--- config.mk ---
export PLATFORM = ihp-sg13g2
export DESIGN_NAME = uart_frame_sequencer
export DESIGN_NICKNAME = d
export VERILOG_FILES = /design/src/rtl/uart_frame_sequencer.sv
export SDC_FILE = /design/constraint.sdc
export NUM_CORES = 1
export LEC_CHECK = 0
export ABC_CLOCK_PERIOD_IN_PS = 3500
export BUFFER_PORTS_ARGS = -buffer_cell sg13g2_buf_4
export CAP_MARGIN = 25
export CORE_ASPECT_RATIO = 0.5
export CORE_MARGIN = 20
export CORE_UTILIZATION = 56
export DETAILED_ROUTE_END_ITERATION = 12
export PLACE_DENSITY = 0.73
export SETUP_SLACK_MARGIN = 0.3
export SYNTH_ARGS = -nofsm -noshare
export SYNTH_HDL_FRONTEND = slang
export SYNTH_SLANG_ARGS = --single-unit
--- constraint.sdc ---
create_clock -name sysclk -period 3.5 [get_ports sysclk]
set_input_delay 0.525 -clock sysclk [delete_from_list [all_inputs] [get_ports sysclk]]
set_output_delay 0.525 -clock sysclk [all_outputs]
set_load 0.02 [all_outputs]
--- src/rtl/uart_frame_sequencer.sv ---
// Frame sequencer: parses decimal ASCII lines from a UART into an input RAM, kicks an
// accelerator, then prints each result word back as signed decimal text.
module uart_frame_sequencer #(
  parameter int WIDTH   = 16,
  parameter int NUM_IN  = 512,
  parameter int NUM_OUT = 32
) (
  input  logic             sysclk,
  input  logic             reset,
  input  logic [7:0]       rx_data,
  input  logic             rx_valid,
  output logic [7:0]       tx_data,
  output logic             tx_valid,
  input  logic             tx_ready,
  output logic             in_we,
  output logic [8:0]       in_addr,
  output logic [WIDTH-1:0] in_wdata,
  output logic             acc_start,
  input  logic             acc_done,
  output logic [4:0]       out_addr,
  input  logic [WIDTH-1:0] out_rdata,
  output logic             busy,
  output logic             err_range,
  output logic             err_format,
  output logic             err_drop
);

  localparam logic [7:0]  CHR_MINUS = 8'h2D;
  localparam logic [7:0]  CHR_CR    = 8'h0D;
  localparam logic [7:0]  CHR_LF    = 8'h0A;
  localparam logic [7:0]  CHR_ZERO  = 8'h30;
  localparam logic [16:0] MAG_LIMIT = 17'd32768;
  localparam logic [8:0]  LAST_IN   = 9'(NUM_IN - 1);
  localparam logic [4:0]  LAST_OUT  = 5'(NUM_OUT - 1);

  typedef enum logic [2:0] {
    ST_RX, ST_START, ST_WAIT, ST_RD, ST_CONV, ST_SEND
  } state_e;

  typedef enum logic [1:0] {
    K_SIGN, K_DIGIT, K_CR, K_LF
  } kind_e;

  // Decimal place weight for the repeated-subtraction digit extractor.
  function automatic logic [16:0] place_val(input logic [2:0] idx);
    logic [16:0] v;
    case (idx)
      3'd0:    v = 17'd10000;
      3'd1:    v = 17'd1000;
      3'd2:    v = 17'd100;
      3'd3:    v = 17'd10;
      default: v = 17'd1;
    endcase
    return v;
  endfunction

  state_e            state_r;
  kind_e             tx_kind_r;
  logic [8:0]        word_cnt_r;
  logic [4:0]        k_r;
  logic [16:0]       mag_r;
  logic              neg_r;
  logic              have_digit_r;
  logic              sat_r;
  logic              skip_r;
  logic              rd_phase_r;
  logic [2:0]        place_r;
  logic [3:0]        digit_r;
  logic              started_r;

  logic [7:0]        tx_data_r;
  logic              tx_valid_r;
  logic              in_we_r;
  logic [8:0]        in_addr_r;
  logic [WIDTH-1:0]  in_wdata_r;
  logic              acc_start_r;
  logic [4:0]        out_addr_r;
  logic              err_range_r;
  logic              err_format_r;
  logic              err_drop_r;

  logic              is_digit_s;
  logic [20:0]       mac_s;
  logic [16:0]       mag_next_s;
  logic              sat_next_s;
  logic [15:0]       word_s;
  logic              range_hit_s;
  logic [WIDTH:0]    ext_s;
  logic [WIDTH:0]    abs_s;
  logic [16:0]       place_val_s;

  // Parser arithmetic, clamped line value and result-word magnitude.
  always_comb begin
    is_digit_s = (rx_data >= 8'h30) && (rx_data <= 8'h39);
    mac_s      = ({4'd0, mag_r} * 21'd10) + {17'd0, rx_data[3:0]};
    mag_next_s = mac_s[16:0];
    sat_next_s = 1'b0;
    if (mac_s > {4'd0, MAG_LIMIT}) begin
      mag_next_s = MAG_LIMIT;
      sat_next_s = 1'b1;
    end else begin
      mag_next_s = mac_s[16:0];
      sat_next_s = 1'b0;
    end

    // A saturated magnitude still reads as 32768, so sat_r records that clamping happened.
    word_s      = mag_r[15:0];
    range_hit_s = 1'b0;
    if (neg_r) begin
      word_s      = 16'd0 - mag_r[15:0];
      range_hit_s = sat_r;
    end else if (mag_r >= MAG_LIMIT) begin
      word_s      = 16'h7FFF;
      range_hit_s = 1'b1;
    end else begin
      word_s      = mag_r[15:0];
      range_hit_s = 1'b0;
    end

    ext_s = {out_rdata[WIDTH-1], out_rdata};
    abs_s = ext_s;
    if (out_rdata[WIDTH-1]) begin
      abs_s = {(WIDTH+1){1'b0}} - ext_s;
    end else begin
      abs_s = ext_s;
    end

    place_val_s = place_val(place_r);
  end

  // Main sequencer: RX parse, accelerator handshake, readback and decimal transmit.
  always_ff @(posedge sysclk) begin
    if (reset) begin
      state_r      <= ST_RX;
      tx_kind_r    <= K_SIGN;
      word_cnt_r   <= 9'd0;
      k_r          <= 5'd0;
      mag_r        <= 17'd0;
      neg_r        <= 1'b0;
      have_digit_r <= 1'b0;
      sat_r        <= 1'b0;
      skip_r       <= 1'b0;
      rd_phase_r   <= 1'b0;
      place_r      <= 3'd0;
      digit_r      <= 4'd0;
      started_r    <= 1'b0;
      tx_data_r    <= 8'd0;
      tx_valid_r   <= 1'b0;
      in_we_r      <= 1'b0;
      in_addr_r    <= 9'd0;
      in_wdata_r   <= {WIDTH{1'b0}};
      acc_start_r  <= 1'b0;
      out_addr_r   <= 5'd0;
      err_range_r  <= 1'b0;
      err_format_r <= 1'b0;
      err_drop_r   <= 1'b0;
    end else begin
      in_we_r     <= 1'b0;
      acc_start_r <= 1'b0;
      if (rx_valid && (state_r != ST_RX)) begin
        err_drop_r <= 1'b1;
      end

      case (state_r)
        ST_RX: begin
          if (rx_valid) begin
            if (skip_r) begin
              if (rx_data == CHR_CR) begin
                skip_r       <= 1'b0;
                neg_r        <= 1'b0;
                mag_r        <= 17'd0;
                have_digit_r <= 1'b0;
                sat_r        <= 1'b0;
              end
            end else if (rx_data == CHR_LF) begin
              skip_r <= 1'b0;
            end else if ((rx_data == CHR_MINUS) && !neg_r && !have_digit_r) begin
              neg_r <= 1'b1;
            end else if (is_digit_s) begin
              mag_r        <= mag_next_s;
              sat_r        <= sat_r | sat_next_s;
              have_digit_r <= 1'b1;
            end else if (rx_data == CHR_CR) begin
              if (have_digit_r) begin
                in_we_r    <= 1'b1;
                in_addr_r  <= word_cnt_r;
                in_wdata_r <= WIDTH'($signed(word_s));
                word_cnt_r <= word_cnt_r + 9'd1;
                if (range_hit_s) begin
                  err_range_r <= 1'b1;
                end
                if (word_cnt_r == LAST_IN) begin
                  state_r <= ST_START;
                end
              end
              neg_r        <= 1'b0;
              mag_r        <= 17'd0;
              have_digit_r <= 1'b0;
              sat_r        <= 1'b0;
            end else begin
              err_format_r <= 1'b1;
              skip_r       <= 1'b1;
              neg_r        <= 1'b0;
              mag_r        <= 17'd0;
              have_digit_r <= 1'b0;
              sat_r        <= 1'b0;
            end
          end
        end

        ST_START: begin
          acc_start_r <= 1'b1;
          state_r     <= ST_WAIT;
        end

        ST_WAIT: begin
          if (acc_done) begin
            out_addr_r <= k_r;
            rd_phase_r <= 1'b0;
            state_r    <= ST_RD;
          end
        end

        // Phase 0 lets the RAM register out_addr; phase 1 captures its data.
        ST_RD: begin
          if (!rd_phase_r) begin
            rd_phase_r <= 1'b1;
          end else begin
            rd_phase_r <= 1'b0;
            neg_r      <= out_rdata[WIDTH-1];
            mag_r      <= 17'(abs_s);
            place_r    <= 3'd0;
            digit_r    <= 4'd0;
            started_r  <= 1'b0;
            if (out_rdata[WIDTH-1]) begin
              tx_data_r  <= CHR_MINUS;
              tx_valid_r <= 1'b1;
              tx_kind_r  <= K_SIGN;
              state_r    <= ST_SEND;
            end else begin
              state_r <= ST_CONV;
            end
          end
        end

        ST_CONV: begin
          if (mag_r >= place_val_s) begin
            mag_r   <= mag_r - place_val_s;
            digit_r <= digit_r + 4'd1;
          end else if ((digit_r != 4'd0) || started_r || (place_r == 3'd4)) begin
            tx_data_r  <= CHR_ZERO + {4'd0, digit_r};
            tx_valid_r <= 1'b1;
            tx_kind_r  <= K_DIGIT;
            started_r  <= 1'b1;
            place_r    <= place_r + 3'd1;
            digit_r    <= 4'd0;
            state_r    <= ST_SEND;
          end else begin
            place_r <= place_r + 3'd1;
            digit_r <= 4'd0;
          end
        end

        ST_SEND: begin
          if (tx_valid_r && tx_ready) begin
            case (tx_kind_r)
              K_SIGN, K_DIGIT: begin
                if (place_r == 3'd5) begin
                  tx_data_r <= CHR_CR;
                  tx_kind_r <= K_CR;
                end else begin
                  tx_valid_r <= 1'b0;
                  state_r    <= ST_CONV;
                end
              end
              K_CR: begin
                tx_data_r <= CHR_LF;
                tx_kind_r <= K_LF;
              end
              K_LF: begin
                tx_valid_r <= 1'b0;
                if (k_r == LAST_OUT) begin
                  k_r        <= 5'd0;
                  out_addr_r <= 5'd0;
                  word_cnt_r <= 9'd0;
                  neg_r      <= 1'b0;
                  mag_r      <= 17'd0;
                  state_r    <= ST_RX;
                end else begin
                  k_r        <= k_r + 5'd1;
                  out_addr_r <= k_r + 5'd1;
                  rd_phase_r <= 1'b0;
                  state_r    <= ST_RD;
                end
              end
              default: begin
                tx_valid_r <= 1'b0;
                state_r    <= ST_RX;
              end
            endcase
          end
        end

        default: begin
          state_r <= ST_RX;
        end
      endcase
    end
  end

  assign tx_data    = tx_data_r;
  assign tx_valid   = tx_valid_r;
  assign in_we      = in_we_r;
  assign in_addr    = in_addr_r;
  assign in_wdata   = in_wdata_r;
  assign acc_start  = acc_start_r;
  assign out_addr   = out_addr_r;
  assign err_range  = err_range_r;
  assign err_format = err_format_r;
  assign err_drop   = err_drop_r;
  // Idle only with nothing collected: decoded purely from flops, so it changes on clock edges.
  assign busy = !((state_r == ST_RX) && (word_cnt_r == 9'd0) &&
                  !neg_r && !have_digit_r && !skip_r);

endmodule

==> metrics.cfg, run 1 <==
[status]
outcome=finished, violations left
violations=fanout limit

[clock_network]
root_buffer=buf_8
cts_hold_buf=0
cts.path.max_buffers=2
cts_tree=done
clock_sinks=91
cts_setup_buffers=0
clkLatencyLatePin_ps=300
clk_pin_slew_ps=30
cts_resized=0
htreeDepth=4
cts_buffers=17

[floorplan]
core_area_um2=26600
taps=0
start_util=0.581
die_y_um=157
dieArea_um2=43200
die-width_um=275
fp-row-count=30
io_pins=74

[final_layout]
n_fill_cell=1417
area_growth_pct=13.8
nNetsFinal=1431
drive_gt1_frac=0.0676
diodes=0
final_cell_area_um2=17600

[global_routing]
grt_max_degree=17
grt_overflow=0
grt_util_metal3=0.180
grtUsageTotal=0.108
grt_pass1_vias=8788
use_metal4=0.00229
grt_pass1_wl_um=56300
metal2_usage=0.261
grt_antenna_before_repair=0
busiest_layer=Metal2

[route]
wirelength_metal2_um=17500
vias=9081
drc=0
wl_metal4_um=1690
via_per_inst=6.46
drt_pass1_iterations=6
ant_nets=0
drt_wl_total_um=35900
avgRoutedWirePerCell_um=25.6
drtIter0Drc=788
wl_metal3_um=16700

[timing]
rsz0062_at_grt=false
worst_pin_slew_ps=549
clock_skew_ps=19.4
fanout_violations=1
slew_viol_final=0
fin_tns_setup_ps=0
min_period_ps=2960
slew_headroom=0.781
finalHoldViolCount=0
post-route-period-util=0.847
setup_viol=0
fmax_ghz=0.338

[setup_path]
crit_arrival_ps=3140
endpoint_kind=flip-flop
critical-path-top-delay-family=compound AO/OA/AOI/OAI gates
cp_cell_sequence=buf_1, buf_1, o21ai_1, nor2_1, nor4_1, nor2b_1, a221oi_1, nor3_1, xnor2_1, or3_1, a221oi_1, buf_1, a221oi_1, a21oi_1
worst-path-stages=14
reg2reg_depth=14
cp_max_fo=8
path_class=reg2reg
cpMaxStageDelayCell=a221oi_1
slowest_delay_ps=390
critical_path_required_ps=3670
cp-start-kind=flip-flop
path_buf_inv=3

[placement]
io_buffers=71
place.gp.congestion=0.498
dpl_cell_area_um2=16800
hpwl_um=29100

[power]
vdd_drop_max_v=0.00290
power_leakage_uw=0.649
power_density_nw_per_um2=212

[synth]
synthTopCellsByArea=dfrbpq_1, a21oi_1, o21ai_1, nor2_1, nand2_1
ys_seq_elements=91
syn_area_um2=15400
syn_inst=1231
yosysUniqueCellTypes=37
syn_area_per_cell_um2=12.5
yosysTopAreaCellShare=0.289
yosys.area.top_type=dfrbpq_1
synth_most_common_cell=nor2_1
synth_ff_type=dfrbpq_1
ys_warn_count=1
seq_area_frac_synth=0.289
netlist_top_cells_count=nor2_1, a21oi_1, nand2_1, o21ai_1, dfrbpq_1

[flow_run]
maxCapViolCount=0

[hold_path]
hold_class=reg2reg
holdPathStages=2

[through the flow]
stage                     worst slack [ps]  utilization  instances  hold WS (ps)  total power, µW
after CTS                              606        0.661       1405           286             3710
after global routing                   358        0.661       1405           296             3880
after detailed placement               618        0.632       1383           278             2670
after global placement                 601        0.632       1383           280             2650
after floorplan                       1080            -       1322           277             2430
final                                  537        0.661       1405           288             3730
[where the power goes]
group	switching, µW	internal (µW)	total (µW)
registers	42.6	1470	1520
logic	745	443	1190
clock network	338	688	1030
total	1130	2600	3730
[flip-flops by register name, indices dropped and copies added, names as in the netlist, 4 cells and up]
name        count
digit_r         4
k_r             5
in_wdata       16
out_addr        5
word_cnt_r      9
mag_r          17
in_addr         9
tx_data         6
[final cells by class]
type / instances / area, µm² / area share
Timing Repair Buffer: 186 / 1870 / 0.106
Inverter: 41 / 225 / 0.0128
Clock buffer: 17 / 749 / 0.0427
Multi-Input combinational cell: 972 / 9560 / 0.544
Clock inverter: 5 / 27.2 / 0.00155
Sequential cell: 91 / 4460 / 0.254
Tie cell: 93 / 675 / 0.0384
[path summary, 6_finish.rpt]
kind / start / slack (ps) / endpoint
worst max register to register: mag_r[7]$_SDFFE_PP0P_ / 540 / mag_r[5]$_SDFFE_PP0P_
worst min register to register: err_range$_SDFFE_PP0P_ / 290 / err_range$_SDFFE_PP0P_
worst max-delay path: mag_r[7]$_SDFFE_PP0P_ / 540 / mag_r[5]$_SDFFE_PP0P_
worst min-delay path: err_range$_SDFFE_PP0P_ / 290 / err_range$_SDFFE_PP0P_
[per-layer routing]
metal / vias to the layer above / part of all wire
Metal1: 4570 / -
Metal2: 4181 / 0.49
Metal3: 320 / 0.47
Metal4: 10 / 0.047
Metal5: - / 0.0016
[cell usage in the layout, fill, tap and decap left out, types with 5 or more instances in the layout]
cell | synthesis | routed
tiehi | 1 | 91
buf_4 | 10 | 71
a221oi_1 | 47 | 47
buf_1 | 86 | 115
or3_1 | 17 | 17
and4_1 | 5 | 5
nand2_1 | 129 | 129
or2_1 | 20 | 20
nor2_1 | 134 | 134
a22oi_1 | 22 | 22
a21oi_1 | 130 | 130
xor2_1 | 39 | 39
nand3_1 | 45 | 45
nor3_1 | 44 | 44
and3_1 | 8 | 8
nand2b_1 | 35 | 35
buf_16 | 1 | 16
nand4_1 | 13 | 13
o21ai_1 | 113 | 113
mux2_1 | 11 | 11
nor2b_1 | 15 | 15
nor4_1 | 18 | 18
and2_1 | 40 | 40
xnor2_1 | 55 | 55
dfrbpq_1 | 91 | 91
a21o_1 | 12 | 12
nand3b_1 | 12 | 12
inv_1 | 40 | 45
[worst register-to-register path, delay by kind of cell (launching register included)]
| kind | cells | stage delay, ps |
|---|---|---|
| buffers and inverters | 3 | 550 |
| xor gates and xnor gates | 1 | 180 |
| AOI/OAI and AO/OA | 5 | 970 |
| DFF | 1 | 250 |
| and+or+nand+nor | 5 | 900 |
[cells by family after synthesis]
family | share of synthesized area
and+or+nand+nor | 0.305
AOI/OAI and AO/OA | 0.213
buffers and inverters | 0.0904
xor gates and xnor gates | 0.0884
DFF | 0.289
muxes | 0.0129
other | 0.000941
Power figures use the tool's default switching activity.
==> inputs of run 2 (changes only) <==
--- a/config.mk
+++ b/config.mk
@@ -5,14 +5,14 @@
 export SDC_FILE = /design/constraint.sdc
 export NUM_CORES = 1
 export LEC_CHECK = 0
-export ABC_CLOCK_PERIOD_IN_PS = 3500
+export ABC_CLOCK_PERIOD_IN_PS = 2500
 export BUFFER_PORTS_ARGS = -buffer_cell sg13g2_buf_4
 export CAP_MARGIN = 25
 export CORE_ASPECT_RATIO = 0.5
 export CORE_MARGIN = 20
 export CORE_UTILIZATION = 56
 export DETAILED_ROUTE_END_ITERATION = 12
-export PLACE_DENSITY = 0.73
+export PLACE_DENSITY = 0.76
 export SETUP_SLACK_MARGIN = 0.3
 export SYNTH_ARGS = -nofsm -noshare
 export SYNTH_HDL_FRONTEND = slang
==> constraint.sdc (replaced) <==
create_clock -name sysclk -period 2.5 [get_ports sysclk]
set_input_delay 0.375 -clock sysclk [delete_from_list [all_inputs] [get_ports sysclk]]
set_output_delay 0.375 -clock sysclk [all_outputs]
set_load 0.02 [all_outputs]
==> run 2 against run 1 <==
  * The run still ends with fanout limit unresolved
  * Final area grew 7.6%
  * Register-to-register slack got worse by 380 ps
  * Sequential share of layout area fell by 1.7 points
  * Clock power up 42%
  * Critical endpoint unchanged
  * Non-clock buffer count increased by 118
  * Clock skew down 8.1 ps
  * Sequential cell count is the same
  * Wire length grew 6.8%
==> metrics.cfg, run 2 (synthesis gave the netlist of run 1 again) <==
[global_routing]
grt_pass1_vias=9249  ; was 8,788
grt_antenna_before_repair=0  ; unchanged
grt_max_degree=17  ; unchanged
grt_pass1_wl_um=59300  ; was 56,300 µm
grtUsageTotal=0.113  ; was 0.108
grt_overflow=0  ; unchanged

[power]
power_leakage_uw=0.597  ; was 0.649 µW
vdd_drop_max_v=0.00837  ; was 0.00290 V
power_density_nw_per_um2=298  ; was 212 nW/µm²

[status]
outcome=finished, violations left  ; unchanged
violations=fanout limit  ; unchanged

[timing]
slew_headroom=0.838  ; was 0.781
fin_tns_setup_ps=0  ; unchanged
rsz0062_at_grt=true  ; was false
finalHoldViolCount=0  ; unchanged
min_period_ps=2340  ; was 2960 ps
slew_viol_final=0  ; unchanged
clock_skew_ps=11.3  ; was 19.4 ps
fanout_violations=1  ; unchanged
setup_viol=0  ; unchanged
fmax_ghz=0.426  ; was 0.338 GHz
worst_pin_slew_ps=406  ; was 549 ps
post-route-period-util=0.938  ; was 0.847

[clock_network]
cts.path.max_buffers=2  ; unchanged
root_buffer=buf_8  ; unchanged
htreeDepth=4  ; unchanged
cts_tree=done  ; unchanged
cts_hold_buf=0  ; unchanged
clk_pin_slew_ps=30  ; about the same
cts_buffers=17  ; unchanged
clkLatencyLatePin_ps=300  ; about the same
clock_sinks=91  ; unchanged

[flow_run]
maxCapViolCount=0  ; unchanged

[route]
avgRoutedWirePerCell_um=25.2  ; was 25.6 µm
drt_wl_total_um=38300  ; was 35,900 µm
drt_pass1_iterations=5  ; was 6
via_per_inst=6.43  ; was 6.46
ant_nets=0  ; unchanged
drtIter0Drc=789  ; was 788
drc=0  ; unchanged
vias=9800  ; was 9,081

[setup_path]
cp_max_fo=6  ; was 8
crit_arrival_ps=2510  ; was 3140 ps
cp-start-kind=flip-flop  ; unchanged
reg2reg_depth=16  ; was 14
endpoint_kind=flip-flop  ; unchanged
path_class=reg2reg  ; unchanged
critical_path_required_ps=2660  ; was 3670 ps

[final_layout]
nNetsFinal=1549  ; was 1,431
diodes=0  ; unchanged
regMostFlops=mag_r  ; unchanged
final_common_cell=buf_1  ; was nor2_1
drive_gt1_frac=0.125  ; was 0.0676
utilization=0.711  ; was 0.661
largest_register_ffs=17  ; unchanged
final_cell_mix=buf_1, nor2_1, a21oi_1, nand2_1, o21ai_1  ; was nor2_1, a21oi_1, nand2_1, buf_1, o21ai_1
area_growth_pct=22.4  ; was 13.8%

[floorplan]
dieArea_um2=43200  ; unchanged
taps=0  ; unchanged
start_util=0.581  ; unchanged
io_pins=74  ; unchanged
die-width_um=275  ; unchanged
core_area_um2=26600  ; unchanged
fp-row-count=30  ; unchanged
die_y_um=157  ; unchanged

[hold_path]
holdPathStages=2  ; unchanged
hold_class=in2reg  ; was reg2reg

[placement]
place.gp.congestion=0.512  ; was 0.498
io_buffers=71  ; unchanged
hpwl_um=29100  ; about the same

## run 2: per-layer routing
metal	part of all wire	routed length, µm	up-vias	GRT usage
Metal1	-	-	4810	-
Metal2	0.49	18700	4509	0.281
Metal3	0.43	16600	463	0.178
Metal4	0.067	2570	18	0.00457
Metal5	0.011	419	-	0.00339
## run 2: layout make-up
class	count	area, µm²
tie cells	93	675
inverters	41	227
repair buffers	304	3020
fillers	1293	7670
flip-flops and latches	91	4480
clock buffers	17	749
clock inverters	5	27.2
multi-input cells	972	9710
## run 2: power by group
group	internal [µW]	switching [µW]
combinational	852	1180
sequential	2070	64.9
clock	963	493
## run 2: path summary, 6_finish.rpt
check	slack [ps]	endpoint	from
worst min register to register	290	err_drop$_SDFFE_PP0P_	err_drop$_SDFFE_PP0P_
worst max-delay path	160	mag_r[5]$_SDFFE_PP0P_	mag_r[5]$_SDFFE_PP0P_
worst max register to register	160	mag_r[5]$_SDFFE_PP0P_	mag_r[5]$_SDFFE_PP0P_
worst min-delay path	240	digit_r[1]$_SDFFE_PP0P_	reset
## run 2: stage by stage
step	hold WS [ps]	cell area, µm²	worst slack (ps)	total power (µW)	cells
after floorplan	277	16100	303	3410	1322
after global placement	287	17200	102	3780	1431
after detailed placement	293	17200	50.4	3830	1431
after CTS	226	18600	283	5470	1503
after global routing	221	18900	32.1	5840	1523
final	235	18900	155	5620	1523
## run 2: worst max-delay path: stages, from the launching register on
cell      delay, ps
dfrbpq_2        230
buf_1            90
buf_1            80
and2_1          100
nand3_1         180
nand2_1         150
nor2b_2          60
a221oi_1        180
xnor2_1         170
buf_1           110
nor4_2          180
a21o_2          170
a221oi_1         70
buf_2           120
buf_8            80
a221oi_1        140
a21oi_1         100
## run 2: timing repair
item,4_1_cts,5_1_grt
setup endpoints to repair,27,38
pin swaps,32,32
setup buffers,50,20
resized for setup,56,27
==> inputs of run 3 (changes only) <==
--- a/config.mk
+++ b/config.mk
@@ -8,8 +8,8 @@
 export ABC_CLOCK_PERIOD_IN_PS = 2500
 export BUFFER_PORTS_ARGS = -buffer_cell sg13g2_buf_4
 export CAP_MARGIN = 25
-export CORE_ASPECT_RATIO = 0.5
-export CORE_MARGIN = 20
+export CORE_ASPECT_RATIO = 1.75
+export CORE_MARGIN = 35
 export CORE_UTILIZATION = 56
 export DETAILED_ROUTE_END_ITERATION = 12
 export PLACE_DENSITY = 0.76
==> run 3 against run 2 <==
  * The flow still finishes with violations (fanout limit)
  * Final cell count up 3.4%
  * Critical path depth unchanged
  * Die area up 31%
  * First-iteration DRC count up 17%
  * Register-to-register slack about the same
  * Maximum frequency down 0.60%
  * Clock skew down 4.2 ps
  * Critical path type unchanged
  * Largest cell class unchanged
  * Largest power group unchanged
==> metrics.cfg, run 3 (synthesis gave the netlist of run 1 again) <==
[final_layout]
diodes=0  ; unchanged
utilization=0.718  ; was 0.711
nNetsFinal=1601  ; was 1,549
final_cell_mix=buf_1, nor2_1, a21oi_1, nand2_1, o21ai_1  ; unchanged
drive_gt1_frac=0.131  ; was 0.125
area_growth_pct=25.6  ; was 22.4%
final_common_cell=buf_1  ; unchanged
largest_register_ffs=17  ; unchanged
regMostFlops=mag_r  ; unchanged

[route]
ant_nets=0  ; unchanged
wl_metal3_um=13700  ; was 16,600 µm
vias=10200  ; was 9,800
wl_metal4_um=4860  ; was 2570 µm
highest-signal-layer=Metal5  ; unchanged
drc=0  ; unchanged
via_per_inst=6.48  ; was 6.43
drt_wl_total_um=40800  ; was 38,300 µm
drtIter0Drc=922  ; was 789
drt_pass1_iterations=5  ; unchanged
avgRoutedWirePerCell_um=25.9  ; was 25.2 µm
wirelength_metal2_um=22200  ; was 18,700 µm

[timing]
post-route-period-util=0.944  ; was 0.938
hold_ws_ps=280  ; was 235 ps
worst_pin_slew_ps=553  ; was 406 ps
finalHoldViolCount=0  ; unchanged
slew_viol_final=0  ; unchanged
setup_viol=0  ; unchanged
slew_headroom=0.780  ; was 0.838
rsz0062_at_grt=true  ; unchanged
clock_skew_ps=7.06  ; was 11.3 ps
fanout_violations=1  ; unchanged
fmax_ghz=0.424  ; was 0.426 GHz
min_period_ps=2360  ; was 2340 ps

[setup_path]
endpoint=mag_r[6]$_SDFFE_PP0P_  ; was mag_r[5]$_SDFFE_PP0P_
r2r_end=mag_r[6]$_SDFFE_PP0P_  ; was mag_r[5]$_SDFFE_PP0P_
rrSetupSlack_ps=140  ; was 160 ps
crit_start=mag_r[5]$_SDFFE_PP0P_  ; unchanged
cp_max_fo=8  ; was 6
critical_path_required_ps=2670  ; was 2660 ps
reg2reg_depth=16  ; unchanged
cp-start-kind=flip-flop  ; unchanged
crit_arrival_ps=2530  ; was 2510 ps
endpoint_kind=flip-flop  ; unchanged
r2r_start=mag_r[5]$_SDFFE_PP0P_  ; unchanged
path_class=reg2reg  ; unchanged

[status]
outcome=finished, violations left  ; unchanged
violations=fanout limit  ; unchanged

[clock_network]
cts_tree=done  ; unchanged
clkLatencyLatePin_ps=300  ; about the same
htreeDepth=4  ; unchanged
cts_buffers=17  ; unchanged
clock_sinks=91  ; unchanged
clk_pin_slew_ps=30  ; about the same
root_buffer=buf_8  ; unchanged
cts.path.max_buffers=2  ; unchanged

[global_routing]
grt_pass1_wl_um=61200  ; was 59,300 µm
grt_overflow=0  ; unchanged
grt_antenna_before_repair=0  ; unchanged
grt_max_degree=17  ; unchanged
grt_pass1_vias=9042  ; was 9,249
grtUsageTotal=0.0912  ; was 0.113

[floorplan]
fp-row-count=57  ; was 30
dieArea_um2=56600  ; was 43,200 µm²
io_pins=74  ; unchanged
taps=0  ; unchanged
die_y_um=290  ; was 157 µm
die-width_um=195  ; was 275 µm
core_area_um2=27000  ; was 26,600 µm²
start_util=0.572  ; was 0.581

[placement]
hpwl_um=31800  ; was 29,100 µm
place.gp.congestion=0.504  ; was 0.512
io_buffers=71  ; unchanged

[hold_path]
hold_class=in2reg  ; unchanged
holdPathStages=3  ; was 2

[power]
power_density_nw_per_um2=292  ; was 298 nW/µm²
vdd_drop_max_v=0.00815  ; was 0.00837 V
power_uw=5670  ; was 5620 µW
power_leakage_uw=0.587  ; was 0.597 µW

[flow_run]
maxCapViolCount=0  ; unchanged

[run 3: cell count changes in the layout (fill, tap and decap cells not counted), moves of 3 or more]
cell | previous run | this run
nor3_1 | 37 | 34
nand2_2 | 5 | 13
buf_1 | 177 | 226
nor3_2 | 8 | 11
nand2_1 | 126 | 118
buf_8 | 12 | 15
[run 3: worst max-delay path, cell delays in order (launching register included)]
cell      delay (ps)
dfrbpq_2         200
buf_8             90
xnor2_1          120
buf_1            100
nor4_2           110
buf_1            120
nor3_2            60
a221oi_1         220
buf_2            170
mux2_1           170
a221oi_1         190
or4_1            170
a221oi_1          50
buf_2            120
buf_8             90
a221oi_1         170
a21oi_1           90
[run 3: worst min-delay path by stage]
| stage | startpoint | to | slack (ps) |
|---|---|---|---|
| floorplan | started_r$_SDFFE_PP0P_ | started_r$_SDFFE_PP0P_ | 280 |
| global placement | err_format$_SDFFE_PP0P_ | err_format$_SDFFE_PP0P_ | 280 |
| detailed placement | err_range$_SDFFE_PP0P_ | err_range$_SDFFE_PP0P_ | 280 |
| CTS | rx_valid | err_drop$_SDFFE_PP0P_ | 260 |
| global route | rx_valid | err_drop$_SDFFE_PP0P_ | 260 |
| finish | rx_valid | err_drop$_SDFFE_PP0P_ | 280 |
[run 3: power by group]
part / total, µW / internal, µW / switching (µW)
Combinational: 2090 / 907 / 1180
Sequential: 2130 / 2070 / 65.7
Clock: 1450 / 963 / 484
Total: 5670 / 3940 / 1730
[run 3: area by class of cell]
class,count,area [µm²]
multi-input combinational,972,9790
fill,1359,7610
sequential,91,4470
timing repair buffer,356,3440
clock buffer,17,749
tie,93,675
inverter,41,225
clock inverter,5,27.2
[run 3: what timing repair did]
item / CTS / global route
endpoints found under the setup margin: 28 / 37
resized for setup: 57 / 52
gates cloned: 0 / 0
setup buffers: 49 / 47
hold buffers: 0 / 0
pin swaps: 34 / 49
[run 3: stage by stage]
step                worst slack, ps  instance area [µm²]  TNS, ps  std cells
floorplan                       303                16100        0       1322
global placement               87.9                17400        0       1457
detailed placement             55.2                17400        0       1457
CTS                             232                18800        0       1528
global route                  -2.95                19400    -2.95       1575
finish                          141                19400        0       1575
[run 3: layer usage]
| layer | vias to the layer above | GRT usage |
|---|---|---|
| Metal4 | 10 | 0.0128 |
| Metal1 | 4911 | - |
| Metal2 | 4630 | 0.262 |
| Metal5 | - | 0 |
| Metal3 | 657 | 0.108 |
